### config.mk
export PLATFORM = asap7
export DESIGN_NAME = bcd_countdown_timer_flat
export DESIGN_NICKNAME = d
export VERILOG_FILES = /design/src/rtl/bcd_countdown_timer_if.sv /design/src/rtl/bcd_countdown_timer.sv /design/src/flat_wrapper.sv
export SDC_FILE = /design/constraint.sdc
export NUM_CORES = 1
export LEC_CHECK = 0
export BUFFER_PORTS_ARGS = -buffer_cell BUFx3_ASAP7_75t_R
export CORE_MARGIN = 1.5
export CORE_UTILIZATION = 50
export CORNER = TC
export CTS_CLUSTER_DIAMETER = 50
export DETAILED_ROUTE_END_ITERATION = 16
export GPL_TIMING_DRIVEN = 0
export PLACE_DENSITY = 0.76
export SYNTH_ARGS = -nofsm -noshare
export SYNTH_HDL_FRONTEND = slang
export SYNTH_SLANG_ARGS = --single-unit
### constraint.sdc
# times in ps, capacitances in fF
create_clock -name clk -period 450 [get_ports clk]
set_input_delay 67.5 -clock clk [delete_from_list [all_inputs] [get_ports clk]]
set_output_delay 67.5 -clock clk [all_outputs]
set_load 0.5 [all_outputs]
### src/rtl/bcd_countdown_timer_if.sv
// Control and status bundle for bcd_countdown_timer. The master side drives
// load/start/hold/penalty; the slave side (the timer) returns count and flags.
interface bcd_countdown_timer_if #(
    parameter int DIGITS = 2
);
    logic                  load;
    logic [4*DIGITS-1:0]   load_value;
    logic                  start;
    logic                  hold;
    logic                  penalty;
    logic [4*DIGITS-1:0]   count;
    logic                  tick;
    logic                  running;
    logic                  time_out;

    modport master (
        output load, load_value, start, hold, penalty,
        input  count, tick, running, time_out
    );

    modport slave (
        input  load, load_value, start, hold, penalty,
        output count, tick, running, time_out
    );
endinterface

### src/rtl/bcd_countdown_timer.sv
// N-digit BCD countdown timer with internal prescaler, hold, sticky timeout.
// Define BCD_TIMER_PENALTY_EN to compile in the PENALTY_SEC penalty subtraction.
module bcd_countdown_timer #(
    parameter int DIGITS      = 2,
    parameter int TICK_DIV    = 100000000,
    parameter int PENALTY_SEC = 10
) (
    input logic                  clk,
    input logic                  rst,
    bcd_countdown_timer_if.slave bus
);
    localparam int W  = 4 * DIGITS;
    localparam int PW = (TICK_DIV > 2) ? $clog2(TICK_DIV) : 1;

    localparam logic [1:0] IDLE    = 2'd0;
    localparam logic [1:0] RUN     = 2'd1;
    localparam logic [1:0] EXPIRED = 2'd2;

    localparam logic [PW-1:0] PRE_MAX = PW'(TICK_DIV - 1);

    // Binary to BCD with one spare digit so PENALTY_SEC+1 always fits.
    function automatic logic [W+3:0] toBcd(input int v);
        int r;
        logic [W+3:0] res;
        r   = v;
        res = '0;
        for (int i = 0; i <= DIGITS; i++) begin
            res[4*i +: 4] = 4'(r % 10);
            r = r / 10;
        end
        return res;
    endfunction

    localparam logic [W+3:0] ONE_BCD  = toBcd(1);
    localparam logic [W+3:0] PEN_BCD  = toBcd(PENALTY_SEC);
    localparam logic [W+3:0] PEN1_BCD = toBcd(PENALTY_SEC + 1);

    // Digit-serial BCD subtract; MSB of the result is the final borrow.
    function automatic logic [W+4:0] bcdSub(input logic [W+3:0] a, input logic [W+3:0] b);
        logic signed [5:0] d;
        logic              br;
        logic [W+3:0]      diff;
        br   = 1'b0;
        diff = '0;
        for (int i = 0; i <= DIGITS; i++) begin
            d = signed'({2'b00, a[4*i +: 4]}) - signed'({2'b00, b[4*i +: 4]})
                - signed'({5'd0, br});
            if (d < 6'sd0) begin
                d  = d + 6'sd10;
                br = 1'b1;
            end else begin
                br = 1'b0;
            end
            diff[4*i +: 4] = d[3:0];
        end
        return {br, diff};
    endfunction

    function automatic logic [W-1:0] clampBcd(input logic [W-1:0] v);
        logic [W-1:0] res;
        for (int i = 0; i < DIGITS; i++) begin
            res[4*i +: 4] = (v[4*i +: 4] > 4'd9) ? 4'd9 : v[4*i +: 4];
        end
        return res;
    endfunction

    logic [1:0]    state;
    logic [PW-1:0] presc;
    logic [W-1:0]  countQ;
    logic          tickQ;
    logic          runQ;
    logic          toQ;

    logic          penEff;
    logic          tickEv;
    logic          penEv;
    logic [W+3:0]  decAmt;
    logic [W+4:0]  subRes;
    logic [W-1:0]  decVal;

`ifdef BCD_TIMER_PENALTY_EN
    assign penEff = bus.penalty;
`else
    assign penEff = bus.penalty & 1'b0;
`endif

    always_comb begin
        tickEv = (state == RUN) && !bus.hold && (presc == PRE_MAX);
        penEv  = (state == RUN) && penEff;
        decAmt = penEv ? (tickEv ? PEN1_BCD : PEN_BCD) : ONE_BCD;
        subRes = bcdSub({4'd0, countQ}, decAmt);
        // Any borrow means the subtrahend exceeded count: saturate at zero.
        if (subRes[W+4] || (subRes[W+3:W] != 4'd0))
            decVal = '0;
        else
            decVal = subRes[W-1:0];
    end

    always_ff @(posedge clk or posedge rst) begin
        if (rst) begin
            state  <= IDLE;
            presc  <= '0;
            countQ <= '0;
            tickQ  <= 1'b0;
            runQ   <= 1'b0;
            toQ    <= 1'b0;
        end else if (bus.load) begin
            state  <= IDLE;
            presc  <= '0;
            countQ <= clampBcd(bus.load_value);
            tickQ  <= 1'b0;
            runQ   <= 1'b0;
            toQ    <= 1'b0;
        end else begin
            tickQ <= 1'b0;
            case (state)
                IDLE: begin
                    if (bus.start) begin
                        if (countQ != '0) begin
                            state <= RUN;
                            presc <= '0;
                            runQ  <= 1'b1;
                        end else begin
                            state <= EXPIRED;
                            toQ   <= 1'b1;
                        end
                    end
                end
                RUN: begin
                    if (!bus.hold)
                        presc <= tickEv ? '0 : presc + PW'(1);
                    if (tickEv || penEv) begin
                        countQ <= decVal;
                        tickQ  <= tickEv;
                        if (decVal == '0) begin
                            state <= EXPIRED;
                            runQ  <= 1'b0;
                            toQ   <= 1'b1;
                        end
                    end
                end
                default: ;
            endcase
        end
    end

    assign bus.count    = countQ;
    assign bus.tick     = tickQ;
    assign bus.running  = runQ;
    assign bus.time_out = toQ;
endmodule

### src/flat_wrapper.sv
// flat-port wrapper written by rule: the top's interface ports become plain ports
module bcd_countdown_timer_flat 
#(
    parameter int DIGITS      = 2,
    parameter int TICK_DIV    = 100000000,
    parameter int PENALTY_SEC = 10
)
  (clk, rst, bus_load, bus_load_value, bus_start, bus_hold, bus_penalty, bus_count, bus_tick, bus_running, bus_time_out);
  bcd_countdown_timer_if #(.DIGITS(DIGITS)) bus_i ();
  input logic clk;
  input logic rst;
  input wire logic [$bits(bus_i.load)-1:0] bus_load;
  input wire logic [$bits(bus_i.load_value)-1:0] bus_load_value;
  input wire logic [$bits(bus_i.start)-1:0] bus_start;
  input wire logic [$bits(bus_i.hold)-1:0] bus_hold;
  input wire logic [$bits(bus_i.penalty)-1:0] bus_penalty;
  output wire logic [$bits(bus_i.count)-1:0] bus_count;
  output wire logic [$bits(bus_i.tick)-1:0] bus_tick;
  output wire logic [$bits(bus_i.running)-1:0] bus_running;
  output wire logic [$bits(bus_i.time_out)-1:0] bus_time_out;
  assign bus_i.load = bus_load;
  assign bus_i.load_value = bus_load_value;
  assign bus_i.start = bus_start;
  assign bus_i.hold = bus_hold;
  assign bus_i.penalty = bus_penalty;
  assign bus_count = bus_i.count;
  assign bus_tick = bus_i.tick;
  assign bus_running = bus_i.running;
  assign bus_time_out = bus_i.time_out;
  bcd_countdown_timer #(.DIGITS(DIGITS), .TICK_DIV(TICK_DIV), .PENALTY_SEC(PENALTY_SEC)) u_core (.clk(clk), .rst(rst), .bus(bus_i));
endmodule
==> flow_metrics.py, run 1 <==
metrics = {
    "critical_path": {
        "rr_endpoint": "u_core.presc[24]",
        "critPathTopFamily": "simple AND/OR/NAND/NOR gates",
        "start_kind": "flip-flop",
        "cpMaxStageDelayCell": "DFFASRHQNx1",
        "critPathMaxStageDelay_ps": 82,
        "r2r_cells": 8,
        "timing.rr.start": "u_core.presc[0]",
        "crit_arrival_ps": 407,
        "cp_max_fo": 10,
        "startpoint": "u_core.presc[0]",
        "cp-end-kind": "flip-flop",
        "cp_data_required_time_ps": 489,
        "crit_type": "flip-flop to flip-flop",
        "path_buf_inv": 2,
        "reg2reg_slack_ps": 82,
        "path_cells": "OR4x1, BUFx2, OR3x1, BUFx2, OR4x1, OR3x1, XOR2x2, AND2x4",
    },
    "sta": {
        "fmax_mhz": 2720,
        "rsz0062_at_grt": "false",
        "setup_ws_ps": 82.2,
        "final.setup.tns_ps": 0,
        "hold_ws_ps": 19.8,
        "slew_headroom": 0.746,
        "hold_violations": 0,
        "period_minus_slack_ps": 368,
        "skew_ps": 5.49,
        "setup_viol": 0,
        "finalCritPeriodShare": 0.817,
        "drv_slew": 0,
        "tightest_slew_ps": 81.4,
    },
    "route": {
        "wl_per_cell_um": 1.79,
        "wirelength_um": 692,
        "m2Wirelength_um": 266,
        "drc": 0,
        "ant_nets": 0,
        "vias_per_cell": 6.81,
        "dr.pass1.iters": 4,
        "dr_wl_m4_um": 57,
        "drt_iter0_markers": 87,
        "vias": 2630,
        "wl_m3_um": 343,
    },
    "final_layout": {
        "antenna_cells": 0,
        "syn2layout_area_growth_pct": 17.8,
        "drive_above_1_share": 0.321,
        "final_nets": 337,
    },
    "placement": {
        "dp_hpwl_um": 523,
        "globalplace.congestion": 0.536,
        "preCtsSetupSlack_ps": 90.9,
        "place.port_buffers": 23,
    },
    "global_route": {
        "grt_max_degree": 25,
        "grt_pass1_vias": 2424,
        "grt_pass1_wl_mm": 1.15,
        "grt.total_usage": 0.0639,
        "gr-total-overflow": 0,
    },
    "floorplan": {
        "die_area_um2": 134,
        "die_h_um": 11.6,
        "die_x_um": 11.6,
        "start_util": 0.516,
        "ioPinCount": 25,
        "fp-row-count": 31,
        "core-area_um2": 71.4,
    },
    "clock_network": {
        "cts.sinks": 40,
        "cts_root_buffer": "BUFx2",
        "post_cts_resized": 0,
        "ctsHoldBuffers": 0,
        "clk_pin_slew_ps": 39,
        "clock_latency_ps": 55,
        "cts_tree": "built",
        "cts_buffers": 5,
        "postCtsSetupBuffers": 0,
        "htreeDepth": 2,
        "cts_buffer_depth": 2,
    },
    "pwr": {
        "leakage_nw": 32.1,
        "pwr-share-comb": 0.384,
        "switching_share": 0.399,
        "p_clk_frac": 0.238,
        "p_total_mw": 0.241,
        "pwr-share-seq": 0.378,
        "powerDensity_mw_per_mm2": 5540,
        "p_sw_mw": 0.0959,
        "intPower_mw": 0.145,
        "ir_drop_mv": 1.80,
    },
    "hold_path": {
        "hold_path.class": "input pin to asynchronous set/reset pin",
    },
    "logic_synthesis": {
        "yosysTopAreaCellShare": 0.411,
        "synth_async_sr_flop_share": 1.00,
        "syn_area_per_cell_um2": 0.146,
        "ys.flop_type": "DFFASRHQNx1",
        "ys_top_cells_by_area": "DFFASRHQNx1 41%, XOR2x2 5.2%, AND2x4 5.1%",
        "yosys.area.top_type": "DFFASRHQNx1",
        "synth_cell_types": 34,
        "ys_seq_area_frac": 0.411,
        "synth_cells": 253,
        "syn_area_um2": 36.9,
        "ys_seq_elements": 40,
        "yosys_warnings": 1,
    },
    "job": {
        "timing.max_cap.violations": 0,
    },
    "outcome": {
        "status": "finished clean",
    },
}
==> synth_stat cells (2+ instances only) <==
cell / instances
AO21x1: 11
AND2x2: 7
BUFx2: 9
OA31x2: 2
OA21x2: 6
BUFx6f: 2
OR3x1: 17
OA211x2: 2
AND5x1: 2
OR4x1: 14
AND4x1: 8
AO32x1: 3
XOR2x2: 12
INVx1: 22
AOI211x1: 2
OAI21x1: 11
OR2x2: 7
DFFASRHQNx1: 40
NOR2x1: 5
AOI21x1: 7
AND2x4: 13
AND3x2: 7
AND3x1: 11
OR5x1: 8
NAND2x1: 16
==> per-stage QoR <==
stage	util	instance area (um2)	std cells
2_1_floorplan	-	38.6	292
3_3_place_gp	0.594	42.4	377
3_5_place_dp	0.598	42.7	378
4_1_cts	0.608	43.4	386
5_1_grt	0.608	43.4	386
6_report	0.608	43.4	386
==> worst max path at each step <==
stage                     cells after the start                   to  slack [ps]
after floorplan                               8     u_core.presc[24]         110
after global placement                        8     u_core.presc[24]          91
after detailed placement                      8     u_core.presc[24]          91
after CTS                                     8     u_core.presc[24]          82
after global routing                          8  u_core.bus.count[4]          72
final                                         8     u_core.presc[24]          82
==> metal layers <==
metal	track usage	share of wire	vias to the layer above
M5	0.0165	0.036	0
M2	0.145	0.38	1455
M6	0	0	0
M7	0	0	-
M3	0.133	0.50	156
M1	-	-	997
M4	0.0151	0.082	22
==> sequential cells by signal (all words and copies together) (netlist names) <==
| name | count |
|---|---|
| u_core.bus.time_out | 1 |
| u_core.state | 2 |
| u_core.bus.tick | 1 |
| u_core.presc | 27 |
| u_core.bus.count | 8 |
| u_core.bus.running | 1 |
==> power by group through the flow <==
stage | logic, mW | clock network (mW) | registers [mW]
after global routing | 0.0972 | 0.0617 | 0.0918
final | 0.0924 | 0.0574 | 0.0910
after global placement | 0.0907 | 0 | 0.0933
after detailed placement | 0.0925 | 0 | 0.0932
after floorplan | 0.0743 | 0 | 0.0913
after CTS | 0.0927 | 0.0577 | 0.0908
==> final cells by class <==
| cell class | instances | area, um2 |
|---|---|---|
| fillers | 382 | 28.0 |
| multi-input cells | 177 | 19.4 |
| flip-flops and latches | 40 | 15.2 |
| repair buffers | 24 | 2.33 |
| well taps | 62 | 1.81 |
| tie cells | 40 | 1.75 |
| plain buffers | 13 | 1.30 |
| inverters | 22 | 0.977 |
| clock buffers | 7 | 0.612 |
| clock inverters | 1 | 0.0875 |
==> worst register-to-register path, stage by stage (launching register included) <==
cell and delay, ps:
DFFASRHQNx1 82, OR4x1 47, BUFx2 35, OR3x1 34, BUFx2 31, OR4x1 41, OR3x1 32, XOR2x2 35
AND2x4 18
==> cell usage in the layout, fill, tap and decap left out, types with 8 or more instances in the layout <==
cell,n
BUFx2,15
OR3x1,17
INVx1,21
AND3x1,11
AND2x4,13
TIEHIx1,40
XOR2x2,12
BUFx3,24
NAND2x1,16
OAI21x1,11
OR4x1,14
AO21x1,11
DFFASRHQNx1,40
OR5x1,8
AND4x1,8
==> cell families (layout without fill, tap and decap cells) <==
| logic type | count (synthesis) | count (layout) | synth area share |
|---|---|---|---|
| AOI/OAI and AO/OA | 48 | 48 | 0.152 |
| xor gates and xnor gates | 13 | 13 | 0.0566 |
| and+or+nand+nor | 116 | 116 | 0.317 |
| other | 1 | 40 | 0.00119 |
| DFF | 40 | 40 | 0.411 |
| buffers and inverters | 35 | 67 | 0.0613 |
Power figures use the tool's default switching activity.
==> run 2: changes to the inputs <==
--- a/config.mk
+++ b/config.mk
@@ -5,6 +5,7 @@
 export SDC_FILE = /design/constraint.sdc
 export NUM_CORES = 1
 export LEC_CHECK = 0
+export ABC_AREA = 1
 export BUFFER_PORTS_ARGS = -buffer_cell BUFx3_ASAP7_75t_R
 export CORE_MARGIN = 1.5
 export CORE_UTILIZATION = 50
@@ -12,7 +13,7 @@
 export CTS_CLUSTER_DIAMETER = 50
 export DETAILED_ROUTE_END_ITERATION = 16
 export GPL_TIMING_DRIVEN = 0
-export PLACE_DENSITY = 0.76
+export PLACE_DENSITY = 0.75
 export SYNTH_ARGS = -nofsm -noshare
 export SYNTH_HDL_FRONTEND = slang
 export SYNTH_SLANG_ARGS = --single-unit
==> constraint.sdc (replaced) <==
# times in ps, capacitances in fF
create_clock -name clk -period 386 [get_ports clk]
set_input_delay 57.9 -clock clk [delete_from_list [all_inputs] [get_ports clk]]
set_output_delay 57.9 -clock clk [all_outputs]
set_load 0.5 [all_outputs]
==> run 2 against run 1 <==
Power increased by 48%. Clock skew increased by 1.2 ps. Highest routed layer unchanged. Critical path type unchanged. Clock power increased by 18%. Global-route usage increased by 0.25 points. Via count increased by 20%. Hold slack got worse by 6.2 ps. Final area increased by 18%. Sequential power increased by 16%. Core utilization decreased by 1.2 points.
==> flow_metrics.py, run 2 <==
metrics = {
    "route": {
        "vias_per_cell": 6.39,
        "m2Wirelength_um": 316,
        "vias": 3167,
        "ant_nets": 0,
        "wirelength_um": 812,
        "drt_iter0_markers": 45,
        "dr.pass1.iters": 3,
        "dr_wl_m4_um": 58,
        "wl_per_cell_um": 1.64,
        "wl_m3_um": 414,
        "drc": 0,
    },
    "critical_path": {
        "rr_endpoint": "u_core.presc[14]",
        "start_kind": "flip-flop",
        "r2r_cells": 10,
        "cp_max_fo": 10,
        "reg2reg_slack_ps": 20,
        "crit_type": "flip-flop to flip-flop",
        "cp-end-kind": "flip-flop",
        "cp_data_required_time_ps": 424,
        "crit_arrival_ps": 404,
        "timing.rr.start": "u_core.presc[0]",
    },
    "final_layout": {
        "final_nets": 442,
        "fin_util": 0.596,
        "layout_common_cells": "59 x INVx1, 43 x NAND2x1, 40 x DFFASRHQNx1, 40 x TIEHIx1, 36 x NOR2x1",
        "top_register": "u_core.presc",
        "final_common_cell": "INVx1",
        "drive_above_1_share": 0.222,
        "layoutNonFillerInstCount": 496,
        "syn2layout_area_growth_pct": 14.9,
        "nFillCells": 464,
        "largest_reg_flops": 27,
        "antenna_cells": 0,
    },
    "logic_synthesis": {
        "yosys.area.top_type": "DFFASRHQNx1",
        "ys_top_cells_by_area": "DFFASRHQNx1 34%, NAND2x1 8.4%, NOR2x1 7.0%",
        "synth_cells": 358,
        "yosys_warnings": 1,
        "ys_seq_elements": 40,
        "synth_cell_types": 36,
        "synth_async_sr_flop_share": 1.00,
        "syn_area_um2": 44.7,
        "ys_seq_area_frac": 0.339,
        "yosysMostFrequentCell": "INVx1",
        "syn_area_per_cell_um2": 0.125,
        "ys.flop_type": "DFFASRHQNx1",
        "yosysTopAreaCellShare": 0.339,
        "ys_top_cells_by_count": "60 x INVx1, 43 x NAND2x1, 40 x DFFASRHQNx1",
    },
    "global_route": {
        "grt.total_usage": 0.0664,
        "grt_max_degree": 31,
        "grt_pass1_vias": 2997,
        "grt_pass1_wl_mm": 1.35,
        "gr-total-overflow": 0,
    },
    "job": {
        "timing.max_cap.violations": 0,
    },
    "sta": {
        "skew_ps": 6.64,
        "final.setup.tns_ps": 0,
        "period_minus_slack_ps": 366,
        "rsz0062_at_grt": "false",
        "setup_viol": 0,
        "hold_violations": 0,
        "finalCritPeriodShare": 0.948,
        "slew_headroom": 0.793,
        "drv_slew": 0,
        "fmax_mhz": 2730,
        "tightest_slew_ps": 66.2,
    },
    "outcome": {
        "status": "finished clean",
    },
    "clock_network": {
        "cts_tree": "built",
        "cts.sinks": 40,
        "htreeDepth": 2,
        "post_cts_resized": 0,
        "cts_buffers": 5,
        "postCtsSetupBuffers": 0,
        "clk_pin_slew_ps": 41,
        "ctsHoldBuffers": 0,
        "clock_latency_ps": 56,
        "cts_root_buffer": "BUFx2",
        "cts_buffer_depth": 2,
    },
    "hold_path": {
        "hold_end": "u_core.bus.time_out",
        "whs_path_depth": 2,
        "hold_path.class": "input pin to flip-flop",
        "hold_path.startpoint": "bus_load",
    },
    "pwr": {
        "intPower_mw": 0.187,
        "pwr-share-comb": 0.511,
        "ir_drop_mv": 2.01,
        "p_clk_frac": 0.191,
        "p_total_mw": 0.356,
        "p_sw_mw": 0.169,
        "switching_share": 0.474,
        "pwr-share-seq": 0.298,
        "leakage_nw": 35.2,
        "powerDensity_mw_per_mm2": 6920,
    },
    "placement": {
        "place.port_buffers": 22,
        "dp_hpwl_um": 627,
        "globalplace.congestion": 0.529,
        "place_inst": 488,
    },
    "floorplan": {
        "die_x_um": 12.5,
        "die_area_um2": 155,
        "fp-row-count": 34,
        "start_util": 0.519,
        "die_h_um": 12.5,
        "ioPinCount": 25,
        "core-area_um2": 86.3,
    },
}
[run 2: cell count changes after synthesis, sizes merged, moves of 11 or more]
| cell | delta |
|---|---|
| OAI21 | +15 |
| NOR2 | +36 |
| NAND3 | +11 |
| XOR2 | -11 |
| INV | +41 |
| NAND2 | +31 |
[run 2: power groups by stage]
stage	combinational [mW]	sequential (mW)	clock, mW
final	0.182	0.106	0.0680
after CTS	0.182	0.106	0.0681
after detailed placement	0.182	0.109	0
after global routing	0.190	0.107	0.0725
after global placement	0.179	0.109	0
after floorplan	0.151	0.108	0
[run 2: worst max-delay path by stage]
stage / startpoint / to / slack, ps / cells after the start
floorplan: u_core.presc[0] / u_core.presc[14] / 64 / 10
global placement: u_core.presc[0] / u_core.presc[4] / 36 / 10
detailed placement: u_core.presc[0] / u_core.presc[14] / 34 / 10
CTS: u_core.presc[0] / u_core.presc[14] / 25 / 10
global route: u_core.presc[0] / u_core.presc[14] / 10 / 10
finish: u_core.presc[0] / u_core.presc[14] / 20 / 10
[run 2: worst max-delay path: stages (launching register included)]
cell	delay, ps
DFFASRHQNx1	90
NOR2x2	27
NAND2x2	25
NOR2x2	31
NAND2x2	27
NOR2x2	15
NAND2x2	22
AO21x1	25
BUFx6f	24
BUFx12f	24
AND3x2	28
[run 2: cell families (layout without fill, tap and decap cells)]
family / after synthesis / after routing / synth area share
AND/OR/NAND/NOR: 171 / 171 / 0.389
AO/OA/AOI/OAI: 73 / 73 / 0.181
buffers and inverters: 72 / 103 / 0.0863
flip-flops: 40 / 40 / 0.339
other: 1 / 40 / 0.000978
XOR/XNOR: 1 / 1 / 0.00358
[run 2: layout make-up]
class	instances	area (um2)	share of cell area
Clock inverter	1	0.0875	0.00170
Clock buffer	6	0.569	0.0111
Timing Repair Buffer	24	2.32	0.0451
Multi-Input combinational cell	245	25.7	0.499
Sequential cell	40	15.2	0.295
Buffer	9	1.04	0.0201
Inverter	63	2.84	0.0553
Tie cell	40	1.75	0.0340
Tap cell	68	1.98	0.0386
[run 2: stage by stage]
stage	worst slack (ps)	hold slack, ps	cell area [um2]
floorplan	63.8	55.1	46.5
global placement	36.2	56.8	50.4
detailed placement	33.5	58.0	50.7
global route	10.1	10.9	51.4
CTS	24.6	1.10	51.4
finish	19.9	13.6	51.4
[run 2: routing by layer]
layer / share of wire / global-route usage / vias to the layer above
M6: 0 / 0 / 0
M7: 0 / 0 / -
M3: 0.51 / 0.140 / 144
M1: - / - / 1249
M4: 0.071 / 0.0138 / 22
M2: 0.39 / 0.150 / 1752
M5: 0.027 / 0.0182 / 0
==> run 3: changes to the inputs <==
--- a/config.mk
+++ b/config.mk
@@ -7,7 +7,6 @@
 export LEC_CHECK = 0
 export ABC_AREA = 1
 export BUFFER_PORTS_ARGS = -buffer_cell BUFx3_ASAP7_75t_R
-export CORE_MARGIN = 1.5
 export CORE_UTILIZATION = 50
 export CORNER = TC
 export CTS_CLUSTER_DIAMETER = 50
==> constraint.sdc (replaced) <==
# times in ps, capacitances in fF
create_clock -name clk -period 372 [get_ports clk]
set_input_delay 55.8 -clock clk [delete_from_list [all_inputs] [get_ports clk]]
set_output_delay 55.8 -clock clk [all_outputs]
set_load 0.5 [all_outputs]
==> run 3 against run 2 <==
Sequential cell count unchanged. Register-to-register slack worse by 4 ps. Hold slack worse by 1.4 ps. Fmax up 2.7%. Core utilization about the same. Clock-buffer cell count down 1. Cell count up 0.40%. Die area down 15%. Worst setup slack worse by 4.4 ps. Via count down 2.2%.
==> flow_metrics.py, run 3 (synthesized netlist as in run 2, its figures left out) <==
metrics = {
    "clock_network": {
        "clk_pin_slew_ps": 40,
        "cts_root_buffer": "BUFx2",
        "cts_buffers": 5,
        "cts_buffer_depth": 2,
        "clock_latency_ps": 56,
        "cts.sinks": 40,
        "post_cts_resized": 0,
        "htreeDepth": 2,
        "cts_tree": "built",
    },
    "pwr": {
        "leakage_nw": 35.3,
        "intPower_mw": 0.186,
        "powerDensity_mw_per_mm2": 7020,
        "ir_drop_mv": 2.15,
        "pwr-share-seq": 0.303,
        "switching_share": 0.484,
        "pwr-share-comb": 0.531,
        "p_total_mw": 0.361,
        "p_sw_mw": 0.175,
        "p_clk_frac": 0.165,
    },
    "final_layout": {
        "largest_reg_flops": 27,
        "final_nets": 444,
        "antenna_cells": 0,
        "syn2layout_area_growth_pct": 15.0,
        "drive_above_1_share": 0.226,
        "layout_common_cells": "59 x INVx1, 43 x NAND2x1, 40 x DFFASRHQNx1, 40 x TIEHIx1, 36 x NOR2x1",
        "top_register": "u_core.presc",
        "final_common_cell": "INVx1",
        "nFillCells": 484,
        "fin_util": 0.597,
    },
    "critical_path": {
        "rr_endpoint": "u_core.presc[19]",
        "crit_arrival_ps": 395,
        "cp_data_required_time_ps": 410,
        "reg2reg_slack_ps": 16,
        "startpoint": "u_core.presc[4]",
        "cp-end-kind": "flip-flop",
        "r2r_cells": 10,
        "timing.rr.start": "u_core.presc[4]",
        "start_kind": "flip-flop",
        "crit_type": "flip-flop to flip-flop",
        "cp_max_fo": 10,
    },
    "sta": {
        "hold_violations": 0,
        "period_minus_slack_ps": 356,
        "drv_slew": 0,
        "tightest_slew_ps": 62.4,
        "final.setup.tns_ps": 0,
        "setup_viol": 0,
        "finalCritPeriodShare": 0.958,
        "fmax_mhz": 2810,
        "skew_ps": 6.98,
        "slew_headroom": 0.805,
        "rsz0062_at_grt": "false",
    },
    "placement": {
        "dp_hpwl_um": 621,
        "globalplace.congestion": 0.539,
        "place.port_buffers": 22,
    },
    "floorplan": {
        "start_util": 0.519,
        "die_area_um2": 131,
        "die_h_um": 11.5,
        "ioPinCount": 25,
        "fp-row-count": 34,
        "core-area_um2": 86.3,
        "die_x_um": 11.5,
    },
    "route": {
        "drt_iter0_markers": 47,
        "m2Wirelength_um": 315,
        "vias_per_cell": 6.22,
        "wl_m3_um": 404,
        "wirelength_um": 792,
        "dr.pass1.iters": 2,
        "drc": 0,
        "ant_nets": 0,
        "dr_wl_m4_um": 51,
        "wl_per_cell_um": 1.59,
        "vias": 3097,
    },
    "global_route": {
        "grt.total_usage": 0.0763,
        "gr-total-overflow": 0,
        "grt_max_degree": 31,
        "grt_pass1_wl_mm": 1.32,
        "grt_pass1_vias": 2930,
    },
    "job": {
        "timing.max_cap.violations": 0,
    },
    "outcome": {
        "status": "finished clean",
    },
    "hold_path": {
        "hold_path.class": "input pin to flip-flop",
        "hold_end": "u_core.bus.time_out",
        "hold_path.startpoint": "bus_load",
        "whs_path_depth": 2,
    },
}
run 3: cell count changes in the layout (fill, tap and decap cells not counted):
cell	before	now
INVx3	0	2
BUFx3	24	26
INVx4	2	1
BUFx10	1	0
run 3: worst max-delay path by stage:
| stage | slack (ps) | endpoint | cells after the start |
|---|---|---|---|
| after floorplan | 50 | u_core.presc[14] | 10 |
| after global placement | 22 | u_core.presc[1] | 10 |
| after detailed placement | 18 | u_core.presc[14] | 10 |
| after CTS | 12 | u_core.presc[14] | 10 |
| after global routing | 3 | u_core.presc[1] | 9 |
| final | 16 | u_core.presc[19] | 10 |
run 3: critical path, stage by stage, from the launching register on:
cell         delay [ps]
DFFASRHQNx1          83
NOR2x2               29
NAND2x1              26
NOR2x2               28
NAND2x2              27
NOR2x2               15
NAND2x2              21
AO21x1               24
BUFx6f               26
BUFx12f              23
AND3x2               28
run 3: cell type report:
class / count / area (um2) / area share
Tap cell: 68 / 1.98 / 0.0385
Sequential cell: 40 / 15.2 / 0.295
Tie cell: 40 / 1.75 / 0.0340
Multi-Input combinational cell: 245 / 25.7 / 0.499
Buffer: 9 / 1.04 / 0.0201
Clock buffer: 5 / 0.365 / 0.00708
Clock inverter: 2 / 0.146 / 0.00283
Timing Repair Buffer: 26 / 2.49 / 0.0485
Inverter: 63 / 2.84 / 0.0553
run 3: what timing repair did:
action	CTS	global route
endpoints found under the setup margin	0	7
hold buffers	1	0
setup buffers	0	2
hold endpoints to repair	5	0
run 3: per-layer routing:
layer  share of wire  global-route usage  vias to the layer above
M6                 0                   0                        0
M4             0.064              0.0150                       18
M2              0.40               0.177                     1707
M3              0.51               0.157                      119
M5             0.027              0.0218                        0
M7                 0                   0                        -
M1                 -                   -                     1253
run 3: power by group through the flow:
stage	Sequential, mW	Combinational, mW	Clock (mW)
6_report	0.110	0.192	0.0597
5_1_grt	0.111	0.203	0.0643
4_1_cts	0.110	0.189	0.0603
3_5_place_dp	0.113	0.188	0
3_3_place_gp	0.113	0.186	0
2_1_floorplan	0.112	0.156	0
run 3: stage by stage:
stage               instances  hold slack, ps  instance area, um2  setup WS [ps]
floorplan                 397            55.1                46.5           49.8
global placement          487            56.8                50.4           22.1
detailed placement        488            57.2                50.7           18.2
CTS                       496            11.0                51.3           11.6
global route              498            8.21                51.5           2.75
finish                    498            12.3                51.5           15.6
